## src/rtl/mac_pkg.sv

```systemverilog
// ---------------------------------------------------------------------------
// mac_pkg
// Shared types and constants for the serial multiply-accumulate sequencer.
//   state_t    : sequencer states (IDLE, START, WAIT, ACC)
//   MUL_CYCLES : run length of the attached 8x8 serial multiplier
//   DEF_W      : default operand width
//   DEF_ACC_W  : default accumulator / result width
// ---------------------------------------------------------------------------
package mac_pkg;

  typedef enum logic [1:0] {
    IDLE  = 2'd0,
    START = 2'd1,
    WAIT  = 2'd2,
    ACC   = 2'd3
  } state_t;

  localparam int MUL_CYCLES = 8;
  localparam int DEF_W      = 8;
  localparam int DEF_ACC_W  = 24;

endpackage

```

## src/rtl/serial_mac_ctrl_sync_fifo.sv

```systemverilog
// ---------------------------------------------------------------------------
// sync_fifo
// Single-clock FIFO holding operand pairs between the upstream source and
// the multiplier sequencer. Push and pop in the same cycle are both honoured.
// Ports:
//   clk, rst      : clock, asynchronous active-high reset (empties the FIFO)
//   push, wdata   : write request and data (ignored while full)
//   pop, rdata    : read request (ignored while empty) and head-of-queue data
//   full, empty   : occupancy flags
// DEPTH must be a power of two so the pointers wrap naturally.
// ---------------------------------------------------------------------------
module sync_fifo #(
  parameter int WIDTH = 17,
  parameter int DEPTH = 4
) (
  input  logic             clk,
  input  logic             rst,
  input  logic             push,
  input  logic [WIDTH-1:0] wdata,
  input  logic             pop,
  output logic [WIDTH-1:0] rdata,
  output logic             full,
  output logic             empty
);

  localparam int AW = (DEPTH > 1) ? $clog2(DEPTH) : 1;
  localparam logic [AW:0] FULL_COUNT = (AW+1)'(DEPTH);

  logic [WIDTH-1:0] mem_q [DEPTH];
  logic [WIDTH-1:0] mem_d [DEPTH];
  logic [AW-1:0]    wr_ptr_q, wr_ptr_d;
  logic [AW-1:0]    rd_ptr_q, rd_ptr_d;
  logic [AW:0]      count_q, count_d;
  logic             do_push, do_pop;

  assign full    = (count_q == FULL_COUNT);
  assign empty   = (count_q == '0);
  assign do_push = push && !full;
  assign do_pop  = pop && !empty;
  assign rdata   = mem_q[rd_ptr_q];

  // The occupancy count is kept one bit wider than the pointers so that
  // full and empty are distinguishable when the pointers coincide.
  always_comb begin
    mem_d    = mem_q;
    wr_ptr_d = wr_ptr_q;
    rd_ptr_d = rd_ptr_q;
    count_d  = count_q;
    if (do_push) begin
      mem_d[wr_ptr_q] = wdata;
      wr_ptr_d        = wr_ptr_q + AW'(1);
    end
    if (do_pop) begin
      rd_ptr_d = rd_ptr_q + AW'(1);
    end
    case ({do_push, do_pop})
      2'b10:   count_d = count_q + (AW+1)'(1);
      2'b01:   count_d = count_q - (AW+1)'(1);
      default: count_d = count_q;
    endcase
  end

  always_ff @(posedge clk or posedge rst) begin
    if (rst) begin
      for (int i = 0; i < DEPTH; i++) begin
        mem_q[i] <= '0;
      end
      wr_ptr_q <= '0;
      rd_ptr_q <= '0;
      count_q  <= '0;
    end else begin
      mem_q    <= mem_d;
      wr_ptr_q <= wr_ptr_d;
      rd_ptr_q <= rd_ptr_d;
      count_q  <= count_d;
    end
  end

endmodule

```

## src/rtl/serial_mac_ctrl.sv

```systemverilog
// ---------------------------------------------------------------------------
// serial_mac_ctrl
// Sequencer around an 8x8 signed serial multiplier. Operand pairs are
// buffered in a FIFO, each pair drives one multiplier run, and the signed
// products are summed into a wide accumulator. A pair flagged in_last closes
// the vector and presents the dot product on the result port.
// Ports:
//   clk, rst                       : clock, asynchronous active-high reset
//   in_valid/in_ready/in_a/in_b/in_last : operand pair input handshake
//   mul_start/mul_a/mul_b          : multiplier launch pulse and operands
//   mul_ready/mul_product          : multiplier done flag and 2W-bit product
//   res_valid/res_ready/res_data/res_ovf : result output handshake
//   busy                           : sequencer active or FIFO non-empty
// ---------------------------------------------------------------------------
module serial_mac_ctrl
  import mac_pkg::*;
#(
  parameter int W     = DEF_W,
  parameter int ACC_W = DEF_ACC_W,
  parameter int DEPTH = 4
) (
  input  logic             clk,
  input  logic             rst,
  input  logic             in_valid,
  output logic             in_ready,
  input  logic [W-1:0]     in_a,
  input  logic [W-1:0]     in_b,
  input  logic             in_last,
  output logic             mul_start,
  output logic [W-1:0]     mul_a,
  output logic [W-1:0]     mul_b,
  input  logic             mul_ready,
  input  logic [2*W-1:0]   mul_product,
  output logic             res_valid,
  input  logic             res_ready,
  output logic [ACC_W-1:0] res_data,
  output logic             res_ovf,
  output logic             busy
);

  localparam int FW = 2*W + 1;

  state_t                   state_q, state_d;
  logic [W-1:0]             mul_a_q, mul_a_d;
  logic [W-1:0]             mul_b_q, mul_b_d;
  logic                     last_q, last_d;
  logic signed [ACC_W-1:0]  acc_q, acc_d;
  logic                     ovf_q, ovf_d;
  logic                     res_valid_q, res_valid_d;
  logic [ACC_W-1:0]         res_data_q, res_data_d;
  logic                     res_ovf_q, res_ovf_d;

  logic [FW-1:0]            fifo_wdata, fifo_rdata;
  logic                     fifo_push, fifo_pop, fifo_full, fifo_empty;

  logic signed [ACC_W-1:0]  prod_ext;
  logic signed [ACC_W-1:0]  acc_n;
  logic                     ovf_now;

  assign fifo_wdata = {in_last, in_a, in_b};
  assign fifo_push  = in_valid && in_ready;
  assign in_ready   = !fifo_full;

  sync_fifo #(
    .WIDTH (FW),
    .DEPTH (DEPTH)
  ) u_fifo (
    .clk   (clk),
    .rst   (rst),
    .push  (fifo_push),
    .wdata (fifo_wdata),
    .pop   (fifo_pop),
    .rdata (fifo_rdata),
    .full  (fifo_full),
    .empty (fifo_empty)
  );

  // Product is sign-extended to the accumulator width; the sum wraps in
  // two's complement. Overflow occurs when both addends share a sign and
  // the sum's sign differs from it.
  assign prod_ext = ACC_W'($signed(mul_product));
  assign acc_n    = acc_q + prod_ext;
  assign ovf_now  = (acc_q[ACC_W-1] == prod_ext[ACC_W-1]) &&
                    (acc_n[ACC_W-1] != acc_q[ACC_W-1]);

  // Next-state and datapath control. A new pair is launched only while no
  // result is waiting, so a finished vector can never be overwritten; the
  // FIFO keeps absorbing pairs in the meantime.
  always_comb begin
    state_d     = state_q;
    mul_a_d     = mul_a_q;
    mul_b_d     = mul_b_q;
    last_d      = last_q;
    acc_d       = acc_q;
    ovf_d       = ovf_q;
    res_valid_d = res_valid_q;
    res_data_d  = res_data_q;
    res_ovf_d   = res_ovf_q;
    fifo_pop    = 1'b0;
    mul_start   = 1'b0;

    if (res_valid_q && res_ready) begin
      res_valid_d = 1'b0;
    end

    case (state_q)
      IDLE: begin
        if (!fifo_empty && !res_valid_q) begin
          fifo_pop                   = 1'b1;
          {last_d, mul_a_d, mul_b_d} = fifo_rdata;
          state_d                    = START;
        end
      end
      START: begin
        mul_start = 1'b1;
        state_d   = WAIT;
      end
      WAIT: begin
        if (mul_ready) begin
          state_d = ACC;
        end
      end
      ACC: begin
        if (last_q) begin
          res_data_d  = acc_n;
          res_ovf_d   = ovf_q || ovf_now;
          res_valid_d = 1'b1;
          acc_d       = '0;
          ovf_d       = 1'b0;
        end else begin
          acc_d = acc_n;
          ovf_d = ovf_q || ovf_now;
        end
        state_d = IDLE;
      end
      default: state_d = IDLE;
    endcase
  end

  always_ff @(posedge clk or posedge rst) begin
    if (rst) begin
      state_q     <= IDLE;
      mul_a_q     <= '0;
      mul_b_q     <= '0;
      last_q      <= 1'b0;
      acc_q       <= '0;
      ovf_q       <= 1'b0;
      res_valid_q <= 1'b0;
      res_data_q  <= '0;
      res_ovf_q   <= 1'b0;
    end else begin
      state_q     <= state_d;
      mul_a_q     <= mul_a_d;
      mul_b_q     <= mul_b_d;
      last_q      <= last_d;
      acc_q       <= acc_d;
      ovf_q       <= ovf_d;
      res_valid_q <= res_valid_d;
      res_data_q  <= res_data_d;
      res_ovf_q   <= res_ovf_d;
    end
  end

  assign mul_a     = mul_a_q;
  assign mul_b     = mul_b_q;
  assign res_valid = res_valid_q;
  assign res_data  = res_data_q;
  assign res_ovf   = res_ovf_q;
  assign busy      = (state_q != IDLE) || !fifo_empty;

endmodule

```

## config.mk

```make
export PLATFORM = asap7
export DESIGN_NAME = serial_mac_ctrl
export DESIGN_NICKNAME = d
export VERILOG_FILES = /design/src/rtl/mac_pkg.sv /design/src/rtl/serial_mac_ctrl_sync_fifo.sv /design/src/rtl/serial_mac_ctrl.sv
export SDC_FILE = /design/constraint.sdc
export NUM_CORES = 1
export LEC_CHECK = 0
export BUFFER_PORTS_ARGS = -buffer_cell BUFx4_ASAP7_75t_R
export CORE_MARGIN = 1
export CORE_UTILIZATION = 60
export CORNER = TC
export CTS_CLUSTER_DIAMETER = 50
export DETAILED_ROUTE_END_ITERATION = 10
export GPL_ROUTABILITY_DRIVEN = 0
export HOLD_SLACK_MARGIN = 6.0
export PLACE_DENSITY = 0.94
export SLEW_MARGIN = 10
export SYNTH_ARGS = -nofsm -noshare
export SYNTH_HDL_FRONTEND = slang
export SYNTH_SLANG_ARGS = --single-unit
```

## constraint.sdc

```tcl
# times in ps, capacitances in fF
create_clock -name clk -period 520 [get_ports clk]
set_clock_uncertainty 10 [all_clocks]
set_input_delay 52 -clock clk [delete_from_list [all_inputs] [get_ports clk]]
set_output_delay 52 -clock clk [all_outputs]
set_load 3 [all_outputs]
```

==> impl_metrics.json, run 1 <==
{
  "outcome": "completed",
  "wl_per_cell_um": 1.98,
  "num-fill-cells": 823,
  "dp_cells": 1139,
  "synth.top_cell.area_share_pct": 45.0,
  "cts.sinks": 145,
  "setup_viol": 0,
  "clk_latency_ps": 86,
  "critical_path_class": "flop to flop",
  "dp_hpwl_um": 1590,
  "layout_setup_ws_ps": 101,
  "synth_cell_types": 39,
  "top_layer_used": "M5",
  "multiInputGateArea_um2": 58.9,
  "die_h_um": 16.3,
  "wirelength_um": 2410,
  "clk_pin_slew_ps": 18,
  "antenna_cells": 0,
  "synth_most_common_cell": "DFFASRHQNx1",
  "layout.cells.non_filler": 1216,
  "synth_area_um2": 122,
  "grt_pass1_wl_um": 3950,
  "synth.avg_cell_area_um2": 0.143,
  "clock_path_buffers": 2,
  "rows": 52,
  "cts_resized": 0,
  "via_per_inst": 7.15,
  "netlist_top_cells_area": "DFFASRHQNx1 (45%), NAND2x1 (9.2%), OA21x2 (7.3%), XNOR2x2 (5.3%), AND2x2 (4.1%)",
  "leakage_nw": 99.0,
  "drc_errors": 0,
  "startpoint_type": "flop",
  "grt_max_degree": 82,
  "end_kind": "flop",
  "syn_inst": 852,
  "arrival_ps": 474,
  "synthArstFlopShare_pct": 100,
  "ys_ff_latch": 145,
  "grt_pass1_vias": 8097,
  "coreArea_um2": 199,
  "synth_largest_area_cell": "DFFASRHQNx1",
  "first_iter_violations": 217,
  "wl_m4_um": 284,
  "syn2layout_area_growth_pct": 19.7,
  "tns_ps": 0,
  "drt-m2-wl_um": 775,
  "maxSlewHeadroom_pct": 22.1,
  "rsz0062_at_grt": "false",
  "first_pass_iters": 4,
  "hold_viol_final": 0,
  "tightestPinTransition_ps": 249,
  "drive_gt1_share_pct": 35.4,
  "fin_crit_ps": 419,
  "drv_slew": 0,
  "place_ws_ps": 109,
  "hold_class": "input port to asynchronous set/reset pin",
  "die_w_um": 16.3,
  "cts_buffers": 17,
  "dieArea_um2": 264,
  "yosys_warnings": 1,
  "ir_worst_vdd_mv": 4.59,
  "cts_tree": "built",
  "io_pins": 83,
  "worst-path-max-fanout": 4,
  "worstPathRequired_ps": 574,
  "max_freq_ghz": 2.39,
  "cellPowerDensity_nw_per_um2": 13900,
  "nets": 1138,
  "cts_setup_buffers": 0,
  "clock-root-buffer": "BUFx4",
  "io_buffer_count": 82,
  "start_util_pct": 61.2,
  "regArea_um2": 55.0,
  "overflow": 0,
  "drv_cap": 0,
  "ant_nets": 0,
  "ys_seq_area_share_pct": 45.0,
  "synthFlopType": "DFFASRHQNx1",
  "wl_m3_um": 1300,
  "netlist_top_cells_count": "DFFASRHQNx1 (145), NAND2x1 (129), INVx1 (99)",
  "cts_max_level": 4,
  "period_share_pct": 80.6,
  "utilization_pct": 73.3,
  "vias": 8692,
  "track_usage_pct": 11.4
}
cells in the final DEF, fill, tap and decap left out, drive strengths merged, types with 14 or more instances in the layout:
| cell | Yosys | routed |
|---|---|---|
| OR3 | 14 | 14 |
| AND3 | 25 | 25 |
| AOI21 | 21 | 21 |
| AND4 | 18 | 18 |
| TIEHI | 1 | 145 |
| INV | 100 | 110 |
| XNOR2 | 43 | 43 |
| AND2 | 57 | 57 |
| AO21 | 38 | 38 |
| AO22 | 22 | 22 |
| NAND2 | 129 | 129 |
| BUF | 51 | 153 |
| OA21 | 87 | 87 |
| DFFASRHQN | 145 | 145 |
| AO221 | 20 | 20 |
per-stage QoR:
| step | hold slack (ps) | cell area, µm² | total power, mW |
|---|---|---|---|
| after global placement | 45.3 | 137 | 1.68 |
| after detailed placement | 46.2 | 137 | 1.70 |
| after CTS | 6.20 | 146 | 2.02 |
| after global routing | 6.32 | 146 | 2.09 |
| final | 5.57 | 146 | 2.03 |
| after floorplan | 38.8 | 128 | 1.54 |
worst paths after layout:
path                            startpoint                  to  slack [ps]  cells past startpoint
worst max-delay path              acc_q[0]        res_data[20]         101                     11
worst min-delay path                   rst    u_fifo.mem_q[38]           6                      3
worst max register to register    acc_q[0]        res_data[20]         101                     11
worst min register to register       ovf_q               ovf_q          46                      1
max in group asynchronous              rst           acc_q[16]         335                      4
min in group clk                  in_valid  u_fifo.wr_ptr_q[1]          12                      3
state kept, by name, summed over array words and instances, names as in the netlist:
signal,cells
u_fifo.mem_q,68
u_fifo.rd_ptr_q,2
u_fifo.wr_ptr_q,2
res_valid,1
mul_a,8
ovf_q,1
res_data,24
acc_q,24
mul_b,8
state_q,2
res_ovf,1
last_q,1
u_fifo.count_q,3
cells by family (layout without fill, tap and decap cells):
| kind of cell | Yosys count | count (layout) | synth area share (%) |
|---|---|---|---|
| compound gates | 227 | 227 | 20.9 |
| simple gates | 271 | 271 | 19.9 |
| other cells | 1 | 145 | 0.0358 |
| buf+inv | 151 | 267 | 6.68 |
| xor+xnor | 51 | 51 | 6.74 |
| flops | 145 | 145 | 45.0 |
| fa+ha+maj | 6 | 6 | 0.705 |
repair_timing:
item,CTS,global route
setup endpoints to repair,0,0
hold endpoints to repair,135,15
hold buffers,41,4
worst max-delay path: stages (launching register included):
cell         delay [ps]
DFFASRHQNx1          71
INVx1                19
AND2x2               24
FAx1                 24
MAJx2                35
AO21x1               26
OA21x2               33
OA221x2              40
OA211x2              34
XNOR2x2              35
XNOR2x1              23
AO21x1               23
where the power goes:
| part | switching, mW | leakage (nW) | total [mW] | internal [mW] |
|---|---|---|---|---|
| sequential | 0.135 | 26.2 | 0.693 | 0.558 |
| clock | 0.153 | 7.19 | 0.312 | 0.159 |
| combinational | 0.493 | 65.7 | 1.02 | 0.527 |
cell type report:
type | count | share of cell area [%]
well taps | 104 | 2.08
tie cells | 145 | 4.34
clock inverters | 14 | 1.59
flip-flops and latches | 145 | 37.6
multi-input cells | 555 | 40.3
inverters | 100 | 3.05
repair buffers | 135 | 8.53
clock buffers | 18 | 2.45
per-layer routing:
metal | vias to the layer above | track usage (%)
M3 | 653 | 24.9
M5 | 0 | 2.56
M7 | - | 0
M2 | 4791 | 25.4
M6 | 0 | 0
M4 | 68 | 2.49
M1 | 3180 | -
(Power assumes the default switching activity.)
==> inputs of run 2 (changes only) <==
--- a/config.mk
+++ b/config.mk
@@ -7,13 +7,13 @@
 export LEC_CHECK = 0
 export BUFFER_PORTS_ARGS = -buffer_cell BUFx4_ASAP7_75t_R
 export CORE_MARGIN = 1
-export CORE_UTILIZATION = 60
+export CORE_UTILIZATION = 55
 export CORNER = TC
 export CTS_CLUSTER_DIAMETER = 50
 export DETAILED_ROUTE_END_ITERATION = 10
 export GPL_ROUTABILITY_DRIVEN = 0
 export HOLD_SLACK_MARGIN = 6.0
-export PLACE_DENSITY = 0.94
+export PLACE_DENSITY = 0.91
 export SLEW_MARGIN = 10
 export SYNTH_ARGS = -nofsm -noshare
 export SYNTH_HDL_FRONTEND = slang
==> constraint.sdc (replaced) <==
# times in ps, capacitances in fF
create_clock -name clk -period 370 [get_ports clk]
set_clock_uncertainty 10 [all_clocks]
set_input_delay 37 -clock clk [delete_from_list [all_inputs] [get_ports clk]]
set_output_delay 37 -clock clk [all_outputs]
set_load 3 [all_outputs]
==> run 2 against run 1 <==
  * The flow now finishes with violations (negative setup slack)
  * First-iteration DRC count is 14% lower
  * Via count is 2.2% higher
  * Highest routed layer unchanged
  * Largest power group unchanged
  * Cell count is 4.2% higher
  * Non-clock buffer count is 48 higher
  * Global-route usage is 0.62 points lower
  * Critical endpoint unchanged
==> impl_metrics.json, run 2 (synthesis results as in run 1) <==
{
  "whs_ps": 9.31,
  "max_freq_ghz": 2.54,
  "leakage_nw": 106,
  "grt_max_degree": 69,
  "first_pass_iters": 4,
  "cts_buffers": 17,
  "first_iter_violations": 186,
  "hold_class": "input port to flop",
  "setup_viol": 12,
  "clk_pin_slew_ps": 18,
  "antenna_cells": 0,
  "via_per_inst": 7.01,
  "grt_pass1_wl_um": 4030,
  "drive_gt1_share_pct": 38.3,
  "r2r_slack_ps": -24,
  "nets": 1186,
  "ant_nets": 0,
  "rsz0062_at_grt": "true",
  "clock-root-buffer": "BUFx4",
  "drc_errors": 0,
  "layout_common_cells": "DFFASRHQNx1 (145), TIEHIx1 (145), NAND2x1 (129)",
  "io_buffer_count": 82,
  "worstPathRequired_ps": 424,
  "r2r_cells": 11,
  "clock_path_buffers": 2,
  "wl_per_cell_um": 1.96,
  "crit_path_end": "res_data[20]",
  "critical_path_class": "flop to flop",
  "crit_start": "acc_q[0]",
  "cellPowerDensity_nw_per_um2": 19400,
  "syn2layout_area_growth_pct": 23.0,
  "cts.sinks": 145,
  "overflow": 0,
  "startpoint_type": "flop",
  "vias": 8884,
  "drv_slew": 0,
  "track_usage_pct": 10.8,
  "regMostFlops": "u_fifo.mem_q",
  "end_kind": "flop",
  "cts_tree": "built",
  "io_pins": 83,
  "multiInputGateArea_um2": 58.9,
  "period_share_pct": 106,
  "cts_max_level": 4,
  "tightestPinTransition_ps": 194,
  "r2r-start": "acc_q[0]",
  "violations": "negative setup slack",
  "outcome": "finished, violations left",
  "clk_latency_ps": 85,
  "largest_reg_flops": 68,
  "maxSlewHeadroom_pct": 39.5,
  "hold_viol_final": 0,
  "start_util_pct": 56.4,
  "rows": 54,
  "r2r_end": "res_data[20]",
  "arrival_ps": 448,
  "worst-path-max-fanout": 3,
  "layout_setup_ws_ps": -23.9,
  "drv_cap": 0,
  "dieArea_um2": 286,
  "fin_crit_ps": 394,
  "dp_hpwl_um": 1660,
  "grt_pass1_vias": 8309,
  "regArea_um2": 55.0,
  "num-fill-cells": 923,
  "die_h_um": 16.9,
  "place_ws_ps": -20.0,
  "ir_worst_vdd_mv": 5.79,
  "die_w_um": 16.9,
  "wirelength_um": 2480,
  "coreArea_um2": 217
}
==> run 2: cell count changes in the layout (fill, tap and decap cells not counted), moves of 2 or more <==
cell	delta
BUFx2	+4
BUFx3	+39
BUFx6f	+5
INVx1	-2
INVx2	+2
INVx5	+2
INVx6	-2
==> run 2: final cells by class <==
class                      instances  share of cell area, %
clock buffer                      19                   2.51
clock inverter                    12                   1.08
tie                              145                   4.22
tap                              108                   2.10
sequential                       145                   36.6
inverter                         100                   2.99
multi-input combinational        555                   39.2
timing repair buffer             183                   11.3
==> run 2: through the flow <==
step / total power [mW] / utilization, % / setup TNS (ps) / cells / cell area [µm²]
after CTS: 2.90 / 69.1 / -110 / 1262 / 150
after detailed placement: 2.45 / 64.9 / -95.2 / 1180 / 140
after global placement: 2.43 / 64.9 / -31.5 / 1180 / 140
after floorplan: 2.16 / - / -88.0 / 996 / 128
final: 2.92 / 69.4 / -128 / 1267 / 150
after global routing: 3.01 / 69.4 / -229 / 1267 / 150
==> run 2: power by group <==
group          total, mW  internal [mW]  switching [mW]  leakage, nW
combinational       1.52          0.800           0.725         72.3
sequential         0.959          0.785           0.174         26.2
clock              0.436          0.230           0.206         7.13
total               2.92           1.81            1.10          106
==> run 2: metal layers <==
layer / GRT usage (%) / wire, µm / share of wire, % / vias up
M1: - / - / - / 3276
M4: 2.62 / 288 / 12 / 67
M3: 23.7 / 1340 / 54 / 654
M2: 24.0 / 807 / 33 / 4887
M5: 2.10 / 50 / 2.0 / 0
M7: 0 / 0 / 0 / -
M6: 0 / 0 / 0 / 0
==> run 2: worst min path at each step <==
stage | startpoint | endpoint | cells past startpoint
final | in_b[2] | u_fifo.mem_q[36] | 4
after global routing | in_b[2] | u_fifo.mem_q[53] | 4
after CTS | mul_ready | state_q[0] | 4
after detailed placement | ovf_q | ovf_q | 1
after global placement | ovf_q | ovf_q | 1
after floorplan | res_ready | res_valid | 1
==> run 2: critical path, stage by stage, from the launching register on <==
cell         delay, ps
DFFASRHQNx1         62
INVx1               16
AND2x2              24
FAx1                24
MAJx2               35
AO21x1              23
OA21x2              29
OA221x2             37
OA211x2             33
XNOR2x2             36
XNOR2x1             23
AO21x1              21
==> run 2: what timing repair did <==
action | 4_1_cts | 5_1_grt
gates cloned | 0 | 0
hold buffers | 48 | 1
gates resized for setup | 1 | 3
setup endpoints to repair | 13 | 20
pin swaps | 7 | 11
hold endpoints to repair | 143 | 1
setup buffers | 3 | 4
==> inputs of run 3 (changes only) <==
--- a/config.mk
+++ b/config.mk
@@ -5,7 +5,7 @@
 export SDC_FILE = /design/constraint.sdc
 export NUM_CORES = 1
 export LEC_CHECK = 0
-export BUFFER_PORTS_ARGS = -buffer_cell BUFx4_ASAP7_75t_R
+export BUFFER_PORTS_ARGS = -buffer_cell BUFx3_ASAP7_75t_R
 export CORE_MARGIN = 1
 export CORE_UTILIZATION = 55
 export CORNER = TC
==> run 3 against run 2 <==
  * The run still ends with negative setup slack unresolved
  * Clock power is 2% higher
  * Fmax is 1.6% lower
  * Wire length is 3.1% higher
  * Sequential share of layout area is 0.60 points lower
  * Register-to-register slack worse by 6 ps
  * Die area stayed put
  * Power is 1.2% higher
  * Clock-buffer cell count is 2 lower
==> impl_metrics.json, run 3 (synthesis results as in run 1) <==
{
  "period_share_pct": 108,
  "path_cells": "INVx1, AND2x2, FAx1, MAJx2, AO21x1, OA21x2, OA221x2, OA211x2, XNOR2x2, XNOR2x1, AO21x1",
  "ant_nets": 0,
  "r2r_slack_ps": -30,
  "coreArea_um2": 217,
  "dieArea_um2": 286,
  "drive_gt1_share_pct": 40.0,
  "maxSlewHeadroom_pct": 27.4,
  "startpoint_type": "flop",
  "dp_hpwl_um": 1630,
  "grt_pass1_wl_um": 4130,
  "layout.cells.non_filler": 1302,
  "r2r_cells": 11,
  "layout_setup_ws_ps": -30.2,
  "fin_crit_ps": 400,
  "hold_viol_final": 0,
  "cts_buffers": 17,
  "power.total_mw": 2.95,
  "cts.sinks": 145,
  "cellPowerDensity_nw_per_um2": 19300,
  "num-fill-cells": 916,
  "cp_slowest_stage_delay_ps": 64,
  "drc_errors": 0,
  "nets": 1220,
  "wl_m3_um": 1370,
  "worstPathRequired_ps": 426,
  "io_pins": 83,
  "grt_pass1_vias": 8565,
  "track_usage_pct": 11.1,
  "utilization_pct": 70.5,
  "first_iter_violations": 133,
  "clk_latency_ps": 86,
  "violations": "negative setup slack",
  "worst-path-max-fanout": 3,
  "drv_slew": 0,
  "critical_path_class": "flop to flop",
  "rows": 54,
  "drv_cap": 0,
  "end_kind": "flop",
  "cpMostUsedCell": "AO21x1",
  "vias": 9170,
  "wl_per_cell_um": 1.97,
  "largest_reg_flops": 68,
  "die_w_um": 16.9,
  "cts_max_level": 4,
  "holdCritStartpoint": "mul_product[5]",
  "grt_max_degree": 63,
  "first_pass_iters": 4,
  "ir_worst_vdd_mv": 6.06,
  "antenna_cells": 0,
  "dp_cells": 1176,
  "io_buffer_count": 82,
  "hold_class": "input port to flop",
  "wl_m4_um": 317,
  "regArea_um2": 55.0,
  "max_freq_ghz": 2.50,
  "slowest_stage": "DFFASRHQNx1",
  "clk_pin_slew_ps": 18,
  "leakage_nw": 106,
  "die_h_um": 16.9,
  "clock-root-buffer": "BUFx4",
  "start_util_pct": 56.4,
  "via_per_inst": 7.04,
  "multiInputGateArea_um2": 59.0,
  "r2r_end": "res_data[20]",
  "setup_viol": 18,
  "outcome": "finished, violations left",
  "arrival_ps": 456,
  "syn2layout_area_growth_pct": 25.1,
  "tightestPinTransition_ps": 232,
  "drt-m2-wl_um": 805,
  "regMostFlops": "u_fifo.mem_q",
  "whs_ps": 11.7,
  "final_area_um2": 153,
  "layout_common_cells": "DFFASRHQNx1 (145), TIEHIx1 (145), NAND2x1 (129)",
  "placed_area_um2": 139,
  "r2r-start": "acc_q[0]",
  "wirelength_um": 2560,
  "whs_endpoint": "acc_q[5]",
  "clock_path_buffers": 2,
  "rsz0062_at_grt": "true",
  "overflow": 0,
  "cts_tree": "built",
  "whs_path_depth": 5
}
## run 3: changes by cell type in the layout (fill, tap and decap cells not counted), moves of 3 or more
cell and delta:
INVx4 -3, BUFx2 +38, BUFx3 +79, CKINVDCx5p33 +3, BUFx4 -82
## run 3: worst max-delay path by stage
stage | startpoint | to | depth (start not counted)
3_3_place_gp | acc_q[0] | res_data[20] | 11
2_1_floorplan | acc_q[0] | res_data[20] | 11
6_report | acc_q[0] | res_data[20] | 11
4_1_cts | acc_q[0] | res_data[20] | 11
5_1_grt | acc_q[0] | res_data[20] | 11
3_5_place_dp | acc_q[0] | res_data[20] | 11
## run 3: through the flow
stage / setup WS [ps] / TNS, ps
finish: -30.2 / -204
global route: -37.5 / -326
CTS: -22.5 / -113
detailed placement: -17.1 / -62.0
global placement: -10.7 / -21.8
floorplan: -20.5 / -88.0
## run 3: layout make-up
| class | instances | share of cell area (%) |
|---|---|---|
| Inverter | 100 | 2.93 |
| Clock buffer | 17 | 2.21 |
| Tap cell | 108 | 2.06 |
| Clock inverter | 15 | 2.18 |
| Tie cell | 145 | 4.15 |
| Timing Repair Buffer | 217 | 11.8 |
| Multi-Input combinational cell | 555 | 38.6 |
| Sequential cell | 145 | 36.0 |
## run 3: critical path, delay by kind of cell, from the launching register on
family,cells,cell delay (ps)
compound gates,5,145
simple gates,1,24
flops,1,64
fa+ha+maj,2,58
buf+inv,1,18
xor+xnor,2,59
## run 3: metal layers
| layer | vias to the layer above | track usage (%) | share of wire (%) |
|---|---|---|---|
| M7 | - | 0 | 0 |
| M5 | 2 | 2.72 | 2.7 |
| M2 | 4996 | 24.3 | 31 |
| M3 | 746 | 24.2 | 53 |
| M1 | 3346 | - | - |
| M4 | 80 | 2.98 | 12 |
| M6 | 0 | 0 | 0 |
## run 3: timing repair
| action | in CTS | in global routing |
|---|---|---|
| gates resized for setup | 0 | 4 |
| hold endpoints to repair | 131 | 3 |
| pin swaps | 13 | 10 |
| hold buffers | 86 | 1 |
| endpoints found under the setup margin | 16 | 21 |
| setup buffers | 7 | 2 |
## run 3: power breakdown
part	leakage (nW)	internal, mW	switching (mW)
Combinational	73.1	0.810	0.740
Clock	7.17	0.217	0.226
Sequential	26.2	0.784	0.176
